Note: the PDK is modified. The flow below ran on IHP SG13G2 with a modified .lib file, in which the cells' delays, pin capacitances and power were randomly rescaled. The results are therefore not those of the original IHP SG13G2. The other PDK files (.lef, .gds, wire RC) are unchanged.

### config.mk
export PLATFORM = ihp-sg13g2
export DESIGN_NAME = pc_fetch_unit
export DESIGN_NICKNAME = d
export VERILOG_FILES = /design/src/rtl/pc_fetch_pkg.sv /design/src/rtl/pc_next_sel.sv /design/src/rtl/pc_fetch_unit.sv
export SDC_FILE = /design/constraint.sdc
export NUM_CORES = 1
export LEC_CHECK = 0
export ABC_AREA = 1
export BUFFER_PORTS_ARGS = -buffer_cell sg13g2_buf_2
export CAP_MARGIN = 20
export CORE_UTILIZATION = 30
export DETAILED_ROUTE_END_ITERATION = 8
export LIB_FILES = /design/modified/sg13g2_stdcell_typ_1p20V_25C.lib
export SLEW_MARGIN = 20
export SYNTH_ARGS = -nofsm -noshare
export SYNTH_HDL_FRONTEND = slang
export SYNTH_SLANG_ARGS = --single-unit
### constraint.sdc
create_clock -name clk -period 2.1 [get_ports clk]
set_input_delay 0.105 -clock clk [delete_from_list [all_inputs] [get_ports clk]]
set_output_delay 0.105 -clock clk [all_outputs]
set_load 0.03 [all_outputs]
### src/rtl/pc_fetch_pkg.sv
// Shared types and constants for the PC / instruction-fetch sequencer.
package pc_fetch_pkg;

    typedef enum logic [1:0] {
        IDLE  = 2'd0,
        FETCH = 2'd1,
        EXEC  = 2'd2,
        HALT  = 2'd3
    } state_e;

    typedef enum logic [1:0] {
        SEL_SEQ = 2'd0,
        SEL_BR  = 2'd1,
        SEL_JMP = 2'd2
    } sel_e;

    localparam logic [31:0] DEFAULT_RESET_PC = 32'h0000_0000;

endpackage

### src/rtl/pc_next_sel.sv
// Next-PC priority mux: jump over taken branch over sequential PC+4.
module pc_next_sel
    import pc_fetch_pkg::*;
(
    input  logic        jmp,
    input  logic        br_taken,
    input  logic [31:0] seq_pc,
    input  logic [31:0] br_target,
    input  logic [31:0] jmp_target,
    output logic [31:0] next_pc,
    output sel_e        sel,
    output logic        misaligned
);

    always_comb begin
        sel     = SEL_SEQ;
        next_pc = seq_pc;
        if (jmp) begin
            sel     = SEL_JMP;
            next_pc = jmp_target;
        end else if (br_taken) begin
            sel     = SEL_BR;
            next_pc = br_target;
        end
        misaligned = (next_pc[1:0] != 2'b00);
    end

endmodule

### src/rtl/pc_fetch_unit.sv
// Program-counter register and req/ready instruction-fetch sequencer.
module pc_fetch_unit
    import pc_fetch_pkg::*;
#(
    parameter logic [31:0] RESET_PC = DEFAULT_RESET_PC
)
(
    input  logic        clk,
    input  logic        rst_n,
    output logic [31:0] pc,
    input  logic [31:0] pc_plus4,
    input  logic        stall,
    input  logic        br_taken,
    input  logic [31:0] br_target,
    input  logic        jmp,
    input  logic [31:0] jmp_target,
    output logic        imem_req,
    output logic [31:0] imem_addr,
    input  logic        imem_ready,
    input  logic [31:0] imem_rdata,
    output logic [31:0] inst,
    output logic        inst_valid,
    output logic        misalign,
    output logic [31:0] retired
);

    state_e      state_q, state_d;
    logic [31:0] pc_q, pc_d;
    logic [31:0] inst_q, inst_d;
    logic        inst_valid_q, inst_valid_d;
    logic        imem_req_q, imem_req_d;
    logic        misalign_q, misalign_d;
    logic [31:0] retired_q, retired_d;

    logic [31:0] next_pc;
    sel_e        next_sel;
    logic        next_misaligned;

    pc_next_sel u_next_sel (
        .jmp        (jmp),
        .br_taken   (br_taken),
        .seq_pc     (pc_plus4),
        .br_target  (br_target),
        .jmp_target (jmp_target),
        .next_pc    (next_pc),
        .sel        (next_sel),
        .misaligned (next_misaligned)
    );

    always_ff @(posedge clk or negedge rst_n) begin
        if (!rst_n) begin
            state_q <= IDLE;
        end else begin
            state_q <= state_d;
        end
    end

    always_comb begin
        state_d = state_q;
        unique case (state_q)
            IDLE:  state_d = FETCH;
            FETCH: if (imem_ready) state_d = EXEC;
            EXEC:  if (!stall) state_d = next_misaligned ? HALT : FETCH;
            HALT:  state_d = HALT;
            default: state_d = IDLE;
        endcase
    end

    always_comb begin
        pc_d         = pc_q;
        inst_d       = inst_q;
        inst_valid_d = inst_valid_q;
        imem_req_d   = imem_req_q;
        misalign_d   = misalign_q;
        retired_d    = retired_q;
        unique case (state_q)
            IDLE: imem_req_d = 1'b1;
            FETCH: begin
                if (imem_ready) begin
                    inst_d       = imem_rdata;
                    inst_valid_d = 1'b1;
                    imem_req_d   = 1'b0;
                end
            end
            EXEC: begin
                if (!stall) begin
                    inst_valid_d = 1'b0;
                    if (next_misaligned) begin
                        // Faulting target: PC and retire count keep the last good values.
                        misalign_d = 1'b1;
                        imem_req_d = 1'b0;
                    end else if (next_sel inside {SEL_SEQ, SEL_BR, SEL_JMP}) begin
                        pc_d       = next_pc;
                        retired_d  = retired_q + 32'd1;
                        imem_req_d = 1'b1;
                    end
                end
            end
            HALT: begin
                imem_req_d   = 1'b0;
                inst_valid_d = 1'b0;
            end
            default: ;
        endcase
    end

    always_ff @(posedge clk or negedge rst_n) begin
        if (!rst_n) begin
            pc_q         <= RESET_PC;
            inst_q       <= '0;
            inst_valid_q <= 1'b0;
            imem_req_q   <= 1'b0;
            misalign_q   <= 1'b0;
            retired_q    <= '0;
        end else begin
            pc_q         <= pc_d;
            inst_q       <= inst_d;
            inst_valid_q <= inst_valid_d;
            imem_req_q   <= imem_req_d;
            misalign_q   <= misalign_d;
            retired_q    <= retired_d;
        end
    end

    assign pc         = pc_q;
    assign imem_addr  = pc_q;
    assign imem_req   = imem_req_q;
    assign inst       = inst_q;
    assign inst_valid = inst_valid_q;
    assign misalign   = misalign_q;
    assign retired    = retired_q;

endmodule
### ihp-sg13g2_excerpts/config.mk
# From ihp-sg13g2/config.mk (excerpt)
# A value set with ?= is a default, which the design's own settings replace.
export DONT_USE_CELLS += \
sg13g2_lgcp_1 \
sg13g2_sighold \
sg13g2_slgcp_1 \
sg13g2_dfrbp_2
export IO_PLACER_V ?= Metal2
export IO_PLACER_H ?= Metal3
export MIN_ROUTING_LAYER    ?= Metal2
export MAX_ROUTING_LAYER    ?= Metal5
### ihp-sg13g2_excerpts/tech.lef
# From ihp-sg13g2/lef/sg13g2_tech.lef (excerpt)
LAYER Metal2
  TYPE ROUTING ;
  DIRECTION VERTICAL ;
  PITCH 0.48 ;
  WIDTH 0.20 ;
END Metal2
LAYER Metal3
  TYPE ROUTING ;
  DIRECTION HORIZONTAL ;
  PITCH 0.42 ;
  WIDTH 0.20 ;
END Metal3
LAYER Metal4
  TYPE ROUTING ;
  DIRECTION VERTICAL ;
  PITCH 0.48 ;
  WIDTH 0.20 ;
END Metal4
LAYER Metal5
  TYPE ROUTING ;
  DIRECTION HORIZONTAL ;
  PITCH 0.42 ;
  WIDTH 0.20 ;
END Metal5
# From ihp-sg13g2/lef/sg13g2_stdcell.lef (excerpt)
SITE CoreSite
  CLASS CORE ;
  SIZE 0.48 BY 3.78 ;
END CoreSite
### ihp-sg13g2_excerpts/setRC.tcl
# From ihp-sg13g2/setRC.tcl (excerpt)
# Resistance in kohm and capacitance in pF, per um of wire. Final timing uses extracted values instead.
set_layer_rc -layer Metal2 -resistance 2.53519E-03 -capacitance 1.69121E-04
set_layer_rc -layer Metal3 -resistance 1.54329E-03 -capacitance 1.82832E-04
set_layer_rc -layer Metal4 -resistance 6.31424E-04 -capacitance 1.66454E-04
set_layer_rc -layer Metal5 -resistance 6.84051E-04 -capacitance 8.57431E-05
set_wire_rc -signal -resistance 2.07259E-03 -capacitance 1.73072E-04
set_wire_rc -clock -resistance 2.48603E-03 -capacitance 1.44812E-04
### ihp-sg13g2_excerpts/modified/cells.lib
/* modified .lib: these are not the original PDK's values */
/* An excerpt, not the whole library; the values are the modified ones that the flow read. Cells:
   for some kinds of gate, the type with the most total area after synthesis. Some cells of the
   worst setup path after layout are included. Some of that path's arcs have their delay table, with
   only the index points near the path's slews and loads. The other tables are samples, cut to their
   first index points. Everything else is left out. */
/* /design/modified/sg13g2_stdcell_typ_1p20V_25C.lib (modified) */
library (sg13g2_stdcell_typ_1p20V_25C) {
  delay_model : table_lookup;
  capacitive_load_unit (1,pf);
  leakage_power_unit : "1pW";
  time_unit : "1ns";
  voltage_unit : "1V";
  nom_voltage : 1.2;
  power_lut_template (POWER_7x7ds1) {
    variable_1 : input_transition_time;
    variable_2 : total_output_net_capacitance;
  }
  lu_table_template (TIMING_DELAY_7x7ds1) {
    variable_1 : input_net_transition;
    variable_2 : total_output_net_capacitance;
  }
  power_lut_template (passive_POWER_7x1ds1) {
    variable_1 : input_transition_time;
  }
  cell (sg13g2_a21oi_1) {
    area : 9.072;
    cell_leakage_power : 84.713;
    pin (Y) {
      direction : "output";
      function : "!((A1*A2)+B1)";
      timing () {
        related_pin : "A1";
        timing_sense : negative_unate;
        timing_type : combinational;
        cell_rise (TIMING_DELAY_7x7ds1) {
          index_1 ("0.0186, 0.0966");
          index_2 ("0.001, 0.0234");
          values ( \
            "0.0525394, 0.200147", \
            "0.0813655, 0.236501" \
          );
        }
      }
      internal_power () {
        related_pin : "B1";
        rise_power (POWER_7x7ds1) {
          index_1 ("0.0186, 0.0966");
          index_2 ("0.001, 0.0234, 0.039");
          values ( \
            "0.0024914, 0.00298849, 0.00294263", \
            "0.00242536, 0.00271201, 0.00276537" \
          );
        }
      }
    }
    pin (A1) {
      direction : "input";
      capacitance : 0.00241114;
    }
    pin (A2) {
      direction : "input";
      capacitance : 0.00243959;
    }
    pin (B1) {
      direction : "input";
      capacitance : 0.00230263;
    }
  }
  cell (sg13g2_and2_1) {
    area : 9.072;
    cell_leakage_power : 68.805;
    pin (X) {
      direction : "output";
      function : "(A*B)";
      timing () {
        related_pin : "A";
        timing_sense : positive_unate;
        timing_type : combinational;
        cell_rise (TIMING_DELAY_7x7ds1) {
          index_1 ("0.0186, 0.0966, 0.174");
          index_2 ("0.001, 0.0234");
          values ( \
            "0.0662975, 0.135082", \
            "0.0984872, 0.168245", \
            "0.119611, 0.190195" \
          );
        }
      }
    }
    pin (A) {
      direction : "input";
      capacitance : 0.00277139;
    }
    pin (B) {
      direction : "input";
      capacitance : 0.00276437;
    }
  }
  cell (sg13g2_buf_1) {
    area : 7.2576;
    cell_leakage_power : 101.492;
    pin (X) {
      direction : "output";
      function : "A";
    }
    pin (A) {
      direction : "input";
      capacitance : 0.00239919;
    }
  }
  cell (sg13g2_buf_2) {
    area : 9.072;
    pin (X) {
      direction : "output";
      function : "A";
      timing () {
        related_pin : "A";
        timing_sense : positive_unate;
        timing_type : combinational;
        cell_fall (TIMING_DELAY_7x7ds1) {
          index_1 ("0.0186, 0.0966, 0.174, 0.3294");
          index_2 ("0.001, 0.0468");
          values ( \
            "0.0830249, 0.166692", \
            "0.132367, 0.217803", \
            "0.164808, 0.252834", \
            "0.210574, 0.305071" \
          );
        }
      }
    }
    pin (A) {
      direction : "input";
      capacitance : 0.00277642;
    }
  }
  cell (sg13g2_dfrbpq_1) {
    area : 48.9888;
    cell_leakage_power : 418.623;
    pin (Q) {
      direction : "output";
      function : "IQ";
      timing () {
        related_pin : "CLK";
        timing_sense : non_unate;
        timing_type : rising_edge;
        cell_rise (TIMING_DELAY_7x7ds1) {
          index_1 ("0.0186, 0.0966, 0.174");
          index_2 ("0.001, 0.0234");
          values ( \
            "0.157875, 0.223772", \
            "0.195822, 0.262299", \
            "0.221748, 0.288102" \
          );
        }
      }
    }
    pin (CLK) {
      direction : "input";
      capacitance : 0.00288047;
      internal_power () {
        rise_power (passive_POWER_7x1ds1) {
          index_1 ("0.0186, 0.0966");
          values ( \
            "0.0121515, 0.0117266" \
          );
        }
      }
    }
    pin (D) {
      direction : "input";
      capacitance : 0.0014764;
    }
    pin (RESET_B) {
      direction : "input";
      capacitance : 0.00529013;
    }
    ff (IQ,IQN) {
      clear : "RESET_B'";
      clocked_on : "CLK";
      next_state : "D";
    }
  }
  cell (sg13g2_dlygate4sd3_1) {
    area : 16.3296;
    pin (X) {
      direction : "output";
      function : "A";
      timing () {
        related_pin : "A";
        timing_sense : positive_unate;
        timing_type : combinational;
        cell_fall (TIMING_DELAY_7x7ds1) {
          index_1 ("0.0186, 0.0966");
          index_2 ("0.001, 0.0234");
          values ( \
            "0.488145, 0.594391", \
            "0.546822, 0.653035" \
          );
        }
      }
    }
    pin (A) {
      direction : "input";
      capacitance : 0.00159186;
    }
  }
  cell (sg13g2_inv_1) {
    area : 5.4432;
    cell_leakage_power : 32.1316;
    pin (Y) {
      direction : "output";
      function : "!(A)";
      timing () {
        related_pin : "A";
        timing_sense : negative_unate;
        timing_type : combinational;
        cell_rise (TIMING_DELAY_7x7ds1) {
          index_1 ("0.0186, 0.0966");
          index_2 ("0.001, 0.0234");
          values ( \
            "0.0333148, 0.137533", \
            "0.0645301, 0.206354" \
          );
        }
      }
    }
    pin (A) {
      direction : "input";
      capacitance : 0.00326889;
    }
  }
  cell (sg13g2_mux2_1) {
    area : 18.144;
    cell_leakage_power : 157.657;
    pin (X) {
      direction : "output";
      function : "(!S*A0)+(S*A1)";
      timing () {
        related_pin : "A0";
        timing_sense : positive_unate;
        timing_type : combinational;
        cell_rise (TIMING_DELAY_7x7ds1) {
          index_1 ("0.0186, 0.0966");
          index_2 ("0.001, 0.0234, 0.039");
          values ( \
            "0.080873, 0.153164, 0.198604", \
            "0.117227, 0.189858, 0.235397" \
          );
        }
      }
    }
    pin (A0) {
      direction : "input";
      capacitance : 0.00244688;
    }
    pin (A1) {
      direction : "input";
      capacitance : 0.00253846;
    }
    pin (S) {
      direction : "input";
      capacitance : 0.00444427;
    }
  }
  cell (sg13g2_nand2_1) {
    area : 7.2576;
    pin (Y) {
      direction : "output";
      function : "!(A*B)";
      timing () {
        related_pin : "B";
        timing_sense : negative_unate;
        timing_type : combinational;
        cell_fall (TIMING_DELAY_7x7ds1) {
          index_1 ("0.0186, 0.0966");
          index_2 ("0.001, 0.0234, 0.039");
          values ( \
            "0.0294512, 0.107667, 0.161162", \
            "0.0501433, 0.13865, 0.192804" \
          );
        }
      }
    }
    pin (A) {
      direction : "input";
      capacitance : 0.00317452;
    }
    pin (B) {
      direction : "input";
      capacitance : 0.00327593;
    }
  }
  cell (sg13g2_nand3_1) {
    area : 9.072;
    pin (Y) {
      direction : "output";
      function : "!(A*B*C)";
      timing () {
        related_pin : "A";
        timing_sense : negative_unate;
        timing_type : combinational;
        cell_fall (TIMING_DELAY_7x7ds1) {
          index_1 ("0.0966, 0.174");
          index_2 ("0.001, 0.0234");
          values ( \
            "0.0583133, 0.182348", \
            "0.0719319, 0.211956" \
          );
        }
      }
    }
    pin (A) {
      direction : "input";
      capacitance : 0.00316775;
    }
    pin (B) {
      direction : "input";
      capacitance : 0.00331044;
    }
    pin (C) {
      direction : "input";
      capacitance : 0.00327709;
    }
  }
  cell (sg13g2_nand4_1) {
    area : 10.8864;
    cell_leakage_power : 65.016;
    pin (Y) {
      direction : "output";
      function : "!(A*B*C*D)";
    }
    pin (A) {
      direction : "input";
      capacitance : 0.00315813;
    }
    pin (B) {
      direction : "input";
      capacitance : 0.00331137;
    }
    pin (C) {
      direction : "input";
      capacitance : 0.00333198;
    }
    pin (D) {
      direction : "input";
      capacitance : 0.00329927;
    }
  }
  cell (sg13g2_nor2_1) {
    area : 7.2576;
    cell_leakage_power : 65.5096;
    pin (Y) {
      direction : "output";
      function : "!(A+B)";
      internal_power () {
        related_pin : "B";
        rise_power (POWER_7x7ds1) {
          index_1 ("0.0186, 0.0966");
          index_2 ("0.001, 0.0234, 0.039");
          values ( \
            "0.00257644, 0.00305833, 0.00306122", \
            "0.00248022, 0.00276618, 0.00280715" \
          );
        }
      }
    }
    pin (A) {
      direction : "input";
      capacitance : 0.00246295;
    }
    pin (B) {
      direction : "input";
      capacitance : 0.00236444;
    }
  }
  cell (sg13g2_nor2b_2) {
    area : 12.7008;
    pin (Y) {
      direction : "output";
      function : "!(A+!B_N)";
      timing () {
        related_pin : "A";
        timing_sense : negative_unate;
        timing_type : combinational;
        cell_rise (TIMING_DELAY_7x7ds1) {
          index_1 ("0.0186, 0.0966, 0.174, 0.3294");
          index_2 ("0.001, 0.0468, 0.078");
          values ( \
            "0.0325652, 0.176933, 0.272518", \
            "0.0543836, 0.214378, 0.31011", \
            "0.0654054, 0.249971, 0.347069", \
            "0.0807205, 0.311284, 0.418523" \
          );
        }
      }
    }
    pin (A) {
      direction : "input";
      capacitance : 0.00459404;
    }
    pin (B_N) {
      direction : "input";
      capacitance : 0.00217118;
    }
  }
  cell (sg13g2_nor3_2) {
    area : 16.3296;
    pin (Y) {
      direction : "output";
      function : "!(A+B+C)";
      timing () {
        related_pin : "B";
        timing_sense : negative_unate;
        timing_type : combinational;
        cell_rise (TIMING_DELAY_7x7ds1) {
          index_1 ("0.0186, 0.0966, 0.174, 0.3294");
          index_2 ("0.001, 0.0468, 0.078");
          values ( \
            "0.0685794, 0.285559, 0.431044", \
            "0.0945982, 0.316397, 0.462457", \
            "0.110033, 0.344156, 0.490494", \
            "0.129126, 0.397157, 0.547076" \
          );
        }
      }
    }
    pin (A) {
      direction : "input";
      capacitance : 0.00466535;
    }
    pin (B) {
      direction : "input";
      capacitance : 0.00465896;
    }
    pin (C) {
      direction : "input";
      capacitance : 0.0045132;
    }
  }
  cell (sg13g2_o21ai_1) {
    area : 9.072;
    cell_leakage_power : 63.32;
    pin (Y) {
      direction : "output";
      function : "!((A1+A2)*B1)";
      timing () {
        related_pin : "A1";
        timing_sense : negative_unate;
        timing_type : combinational;
        cell_rise (TIMING_DELAY_7x7ds1) {
          index_1 ("0.0186, 0.0966, 0.174");
          index_2 ("0.001, 0.0234");
          values ( \
            "0.0989254, 0.330968", \
            "0.141115, 0.378927", \
            "0.168548, 0.419972" \
          );
        }
      }
    }
    pin (A1) {
      direction : "input";
      capacitance : 0.00289953;
    }
    pin (A2) {
      direction : "input";
      capacitance : 0.00287292;
    }
    pin (B1) {
      direction : "input";
      capacitance : 0.00276028;
    }
  }
  cell (sg13g2_xnor2_1) {
    area : 14.5152;
    cell_leakage_power : 181.133;
    pin (Y) {
      direction : "output";
      function : "!(A^B)";
      timing () {
        related_pin : "A";
        timing_sense : non_unate;
        timing_type : combinational;
        cell_rise (TIMING_DELAY_7x7ds1) {
          index_1 ("0.0186, 0.0966, 0.174");
          index_2 ("0.001, 0.0234");
          values ( \
            "0.0652753, 0.223698", \
            "0.0983254, 0.2623", \
            "0.118857, 0.29564" \
          );
        }
      }
    }
    pin (A) {
      direction : "input";
      capacitance : 0.00640884;
    }
    pin (B) {
      direction : "input";
      capacitance : 0.00580067;
    }
  }
}
Results with the modified .lib:
-- Cells and area after synthesis, for the excerpt's cell types
- cells by type (cell type ; count ; area (µm²)):
    dfrbpq_1 ; 101 ; 4947.9
    a21oi_1 ; 99 ; 898.1
    nor2_1 ; 82 ; 595.1
    mux2_1 ; 32 ; 580.6
    buf_1 ; 55 ; 399.2
    xnor2_1 ; 10 ; 145.2
    inv_1 ; 23 ; 125.2
    nand4_1 ; 11 ; 119.8
    nand2_1 ; 14 ; 101.6
    nand3_1 ; 7 ; 63.5
    nor3_2 ; 3 ; 49.0
    and2_1 ; 5 ; 45.4
    nor2b_2 ; 2 ; 25.4
    o21ai_1 ; 2 ; 18.1
    other types (8) ; 57 ; 589.7
    total ; 503 ; 8703.7

-- Cell delays on the worst setup path of the routed design
With extracted wires. A load is pins plus wire; the timer also models wire resistance, so a delay can differ from the table's value at that load.
- path type: input -> register
- arrival at the input port: 0.1050 ns
- arcs (cell type ; arc ; transitions ; input wire delay (ns) ; input slew (ns) ; fanout ; load (pF) ; arc delay (ns)):
    dlygate4sd3_1 ; A -> X ; fall -> fall ; 0.0000 ; 0.0001 ; 1 ; 0.0067 ; 0.5011
    buf_2 ; A -> X ; fall -> fall ; 0.0001 ; 0.0639 ; 2 ; 0.0149 ; 0.1374
    nor3_2 ; B -> Y ; fall -> rise ; 0.0002 ; 0.0489 ; 2 ; 0.0094 ; 0.1190
    nand3_1 ; A -> Y ; rise -> fall ; 0.0001 ; 0.1016 ; 2 ; 0.0188 ; 0.1580
    nor3_2 ; B -> Y ; fall -> rise ; 0.0007 ; 0.1518 ; 3 ; 0.0141 ; 0.1713
    nand4_1 ; B -> Y ; rise -> fall ; 0.0002 ; 0.1380 ; 2 ; 0.0077 ; 0.1376
    nor2b_2 ; A -> Y ; fall -> rise ; 0.0000 ; 0.1113 ; 3 ; 0.0105 ; 0.0907
    nand4_1 ; A -> Y ; rise -> fall ; 0.0001 ; 0.0779 ; 3 ; 0.0124 ; 0.1434
    nor2b_2 ; A -> Y ; fall -> rise ; 0.0001 ; 0.1419 ; 4 ; 0.0138 ; 0.1095
    nand4_1 ; A -> Y ; rise -> fall ; 0.0001 ; 0.0948 ; 2 ; 0.0120 ; 0.1460
    buf_2 ; A -> X ; fall -> fall ; 0.0002 ; 0.1397 ; 3 ; 0.0134 ; 0.1739
    nor2b_2 ; A -> Y ; fall -> rise ; 0.0001 ; 0.0495 ; 3 ; 0.0112 ; 0.0748
    nand4_1 ; A -> Y ; rise -> fall ; 0.0000 ; 0.0702 ; 1 ; 0.0035 ; 0.0799
    nand2_1 ; A -> Y ; fall -> rise ; 0.0000 ; 0.0712 ; 1 ; 0.0043 ; 0.0408
    nand2_1 ; B -> Y ; rise -> fall ; 0.0000 ; 0.0321 ; 1 ; 0.0021 ; 0.0370
- data arrival time: 2.2275 ns
- data required time: 2.4230 ns
- setup slack: 0.1955 ns

Results with the modified .lib:
==> run metrics <==
outcome finished with violations; failing checks max-fanout violations; CTS tree built; Leakage Power 844 nW; Tot GR Track Use 0.0733; routed vias/inst 5.16; Final HPWL DP 18,300 um; crit end category flop; DRC 0; # diodes 0; first-pass GRT wire length 34,800 um; non-filler cells, final 883; clock root buffer buf_8; Placeable Area 28,300 um^2; worst-path maximum fanout 4; max-fanout violation count 1; Data required, critical path 2420 ps; Hold Path Class in2reg; port bufs 264; IO Pins 265; Final ANT Viol Nets 0; pin count of the biggest net entering global routing 17; Clock Sink Count 101; Yosys top cell by area dfrbpq_1; grt ovf 0; Layout area overhead 53.0%; clock slew at reported path FFs 50 ps; number of global-route vias before repair 4,823; Relative slew margins 0.864; wl on Metal2 12,800 um; first-pass iteration count of the detailed router 4; most frequent cell after synthesis dfrbpq_1; initial antenna violation count 0; Yosys warning count 1; Synth Flop Type dfrbpq_1; DR WL/cell 26.8 um; Final Core Density 0.471; PwrDens 611 nW/um^2; Initial Utilization 0.308; top cells by count, synth dfrbpq_1, a21oi_1, nor2_1; register area share after synthesis 0.568; GPL Wtd Cong 0.583; Die X 205 um; WL final 23,600 um; Metal4 wire length 428 um; P_sw 2.41 mW; nets 1,008; worst vdd ir 4540 uV; synthesized area 8700 um^2; Gate power share 0.309; Clock Power Share 0.182; Post-Syn Instances 503; cell count after placement 766; clk_skew 5.65 ps; total CTS buffers 17; final hold vios 0; max frequency 525 MHz; DIE AREA 42,200 um^2; Tmin final 1900 ps; Int Pwr 5.72 mW; Post-Syn Nets 637; H-tree level count 4; Die H 205 um; Tightest Pin Transition 342 ps; final slew viol count 0; maxcap violations 0; Max clock buf depth 2; Clk Latency, worst-skew pair 430 ps; First DRT Iteration DRCs 145; post-synth top area share 0.568; part of the power in registers 0.509; via count 4,554; Metal3 Wirelength 10,300 um; Arr. time, crit path 2230 ps; synth unique cells 22; Setup CP Type in2reg; FF+latch count, synth 101; Setup violations, final 0; ranking of synthesized cells by area dfrbpq_1, a21oi_1, nor2_1; Final Cycle Share 0.907; Core Rows 44; sw frac 0.296; share of cells above drive strength 1 0.337; # Taps 0; Avg Cell Area, Syn 17.3 um^2; startpoint type of the worst setup path input pin
[power groups by stage]
stage | sequential, mW | clock [mW] | combinational (mW)
5_1_grt | 4.20 | 1.58 | 2.68
3_3_place_gp | 4.15 | 0 | 2.43
2_1_floorplan | 4.70 | 0 | 1.03
3_5_place_dp | 4.17 | 0 | 2.44
4_1_cts | 4.14 | 1.52 | 2.53
6_report | 4.14 | 1.48 | 2.52
[final cells by class]
class	instances	area, um^2
multi-input combinational	321	3200
timing repair buffer	410	4230
fill	1610	14900
clock buffer	17	749
inverter	23	127
clock inverter	11	59.9
sequential	101	4950
[cell usage in the layout, fill, tap and decap left out, drive strengths merged]
cell,n
buf,344
dfrbpq,101
a21oi,99
dlygate4sd3,83
nor2,83
nor2b,38
inv,34
mux2,32
nand2,14
nand4,11
xnor2,10
xor2,9
nand3,7
and2,5
nor3,5
nand2b,4
o21ai,2
nor4,1
a21o,1
[worst max-delay path: stages]
cell and delay (ps):
dlygate4sd3_1 500, buf_2 140, nor3_2 120, nand3_1 160, nor3_2 170, nand4_1 140, nor2b_2 90, nand4_1 140
nor2b_2 110, nand4_1 150, buf_2 170, nor2b_2 70, nand4_1 80, nand2_1 40, nand2_1 40
[per-stage QoR]
step	area, um^2	total power, mW	hold slack, ps	setup TNS (ps)	setup WS, ps
5_1_grt	13300	8.47	4.26	-21.8	-14.8
2_1_floorplan	8700	5.74	203	0	244
3_5_place_dp	11100	6.61	269	0	43.8
4_1_cts	13300	8.18	0.173	0	29.7
6_report	13300	8.14	13.3	0	196
3_3_place_gp	11100	6.58	270	0	143
[path summary, 6_finish.rpt]
| path | depth (start not counted) | slack (ps) | from | to |
|---|---|---|---|---|
| worst min register to register | 1 | 280 | misalign | misalign |
| worst max register to register | 14 | 250 | state_q[1] | retired[29] |
| worst max-delay path | 15 | 200 | stall | retired[29] |
| min in group asynchronous | 2 | 170 | rst_n | inst[8] |
| max in group asynchronous | 3 | 1420 | rst_n | imem_addr[1] |
| worst min-delay path | 5 | 10 | br_target[30] | imem_addr[30] |
[sequential cells by signal (all words and copies together) (netlist names)]
register	flops
imem_addr	32
imem_req	1
inst	32
inst_valid	1
misalign	1
retired	32
state_q	2
[logic make-up after synthesis]
| group | share of synthesized area |
|---|---|
| multiplexers | 0.0667 |
| AND/OR/NAND/NOR | 0.161 |
| AO/OA/AOI/OAI | 0.107 |
| flip-flops | 0.568 |
| XOR/XNOR | 0.0317 |
| buffers and inverters | 0.0652 |
[metal layers]
metal   global-route usage  part of all wire
Metal2               0.179              0.54
Metal3               0.118              0.44
Metal5                   0                 0
Metal4             0.00264             0.018
[repair_timing]
item	4_1_cts	5_1_grt
hold buffers	83	0
setup buffers	0	6
endpoints found under the hold margin	65	0
resized for setup	0	5
endpoints found under the setup margin	0	6
(Power assumes the default switching activity.)
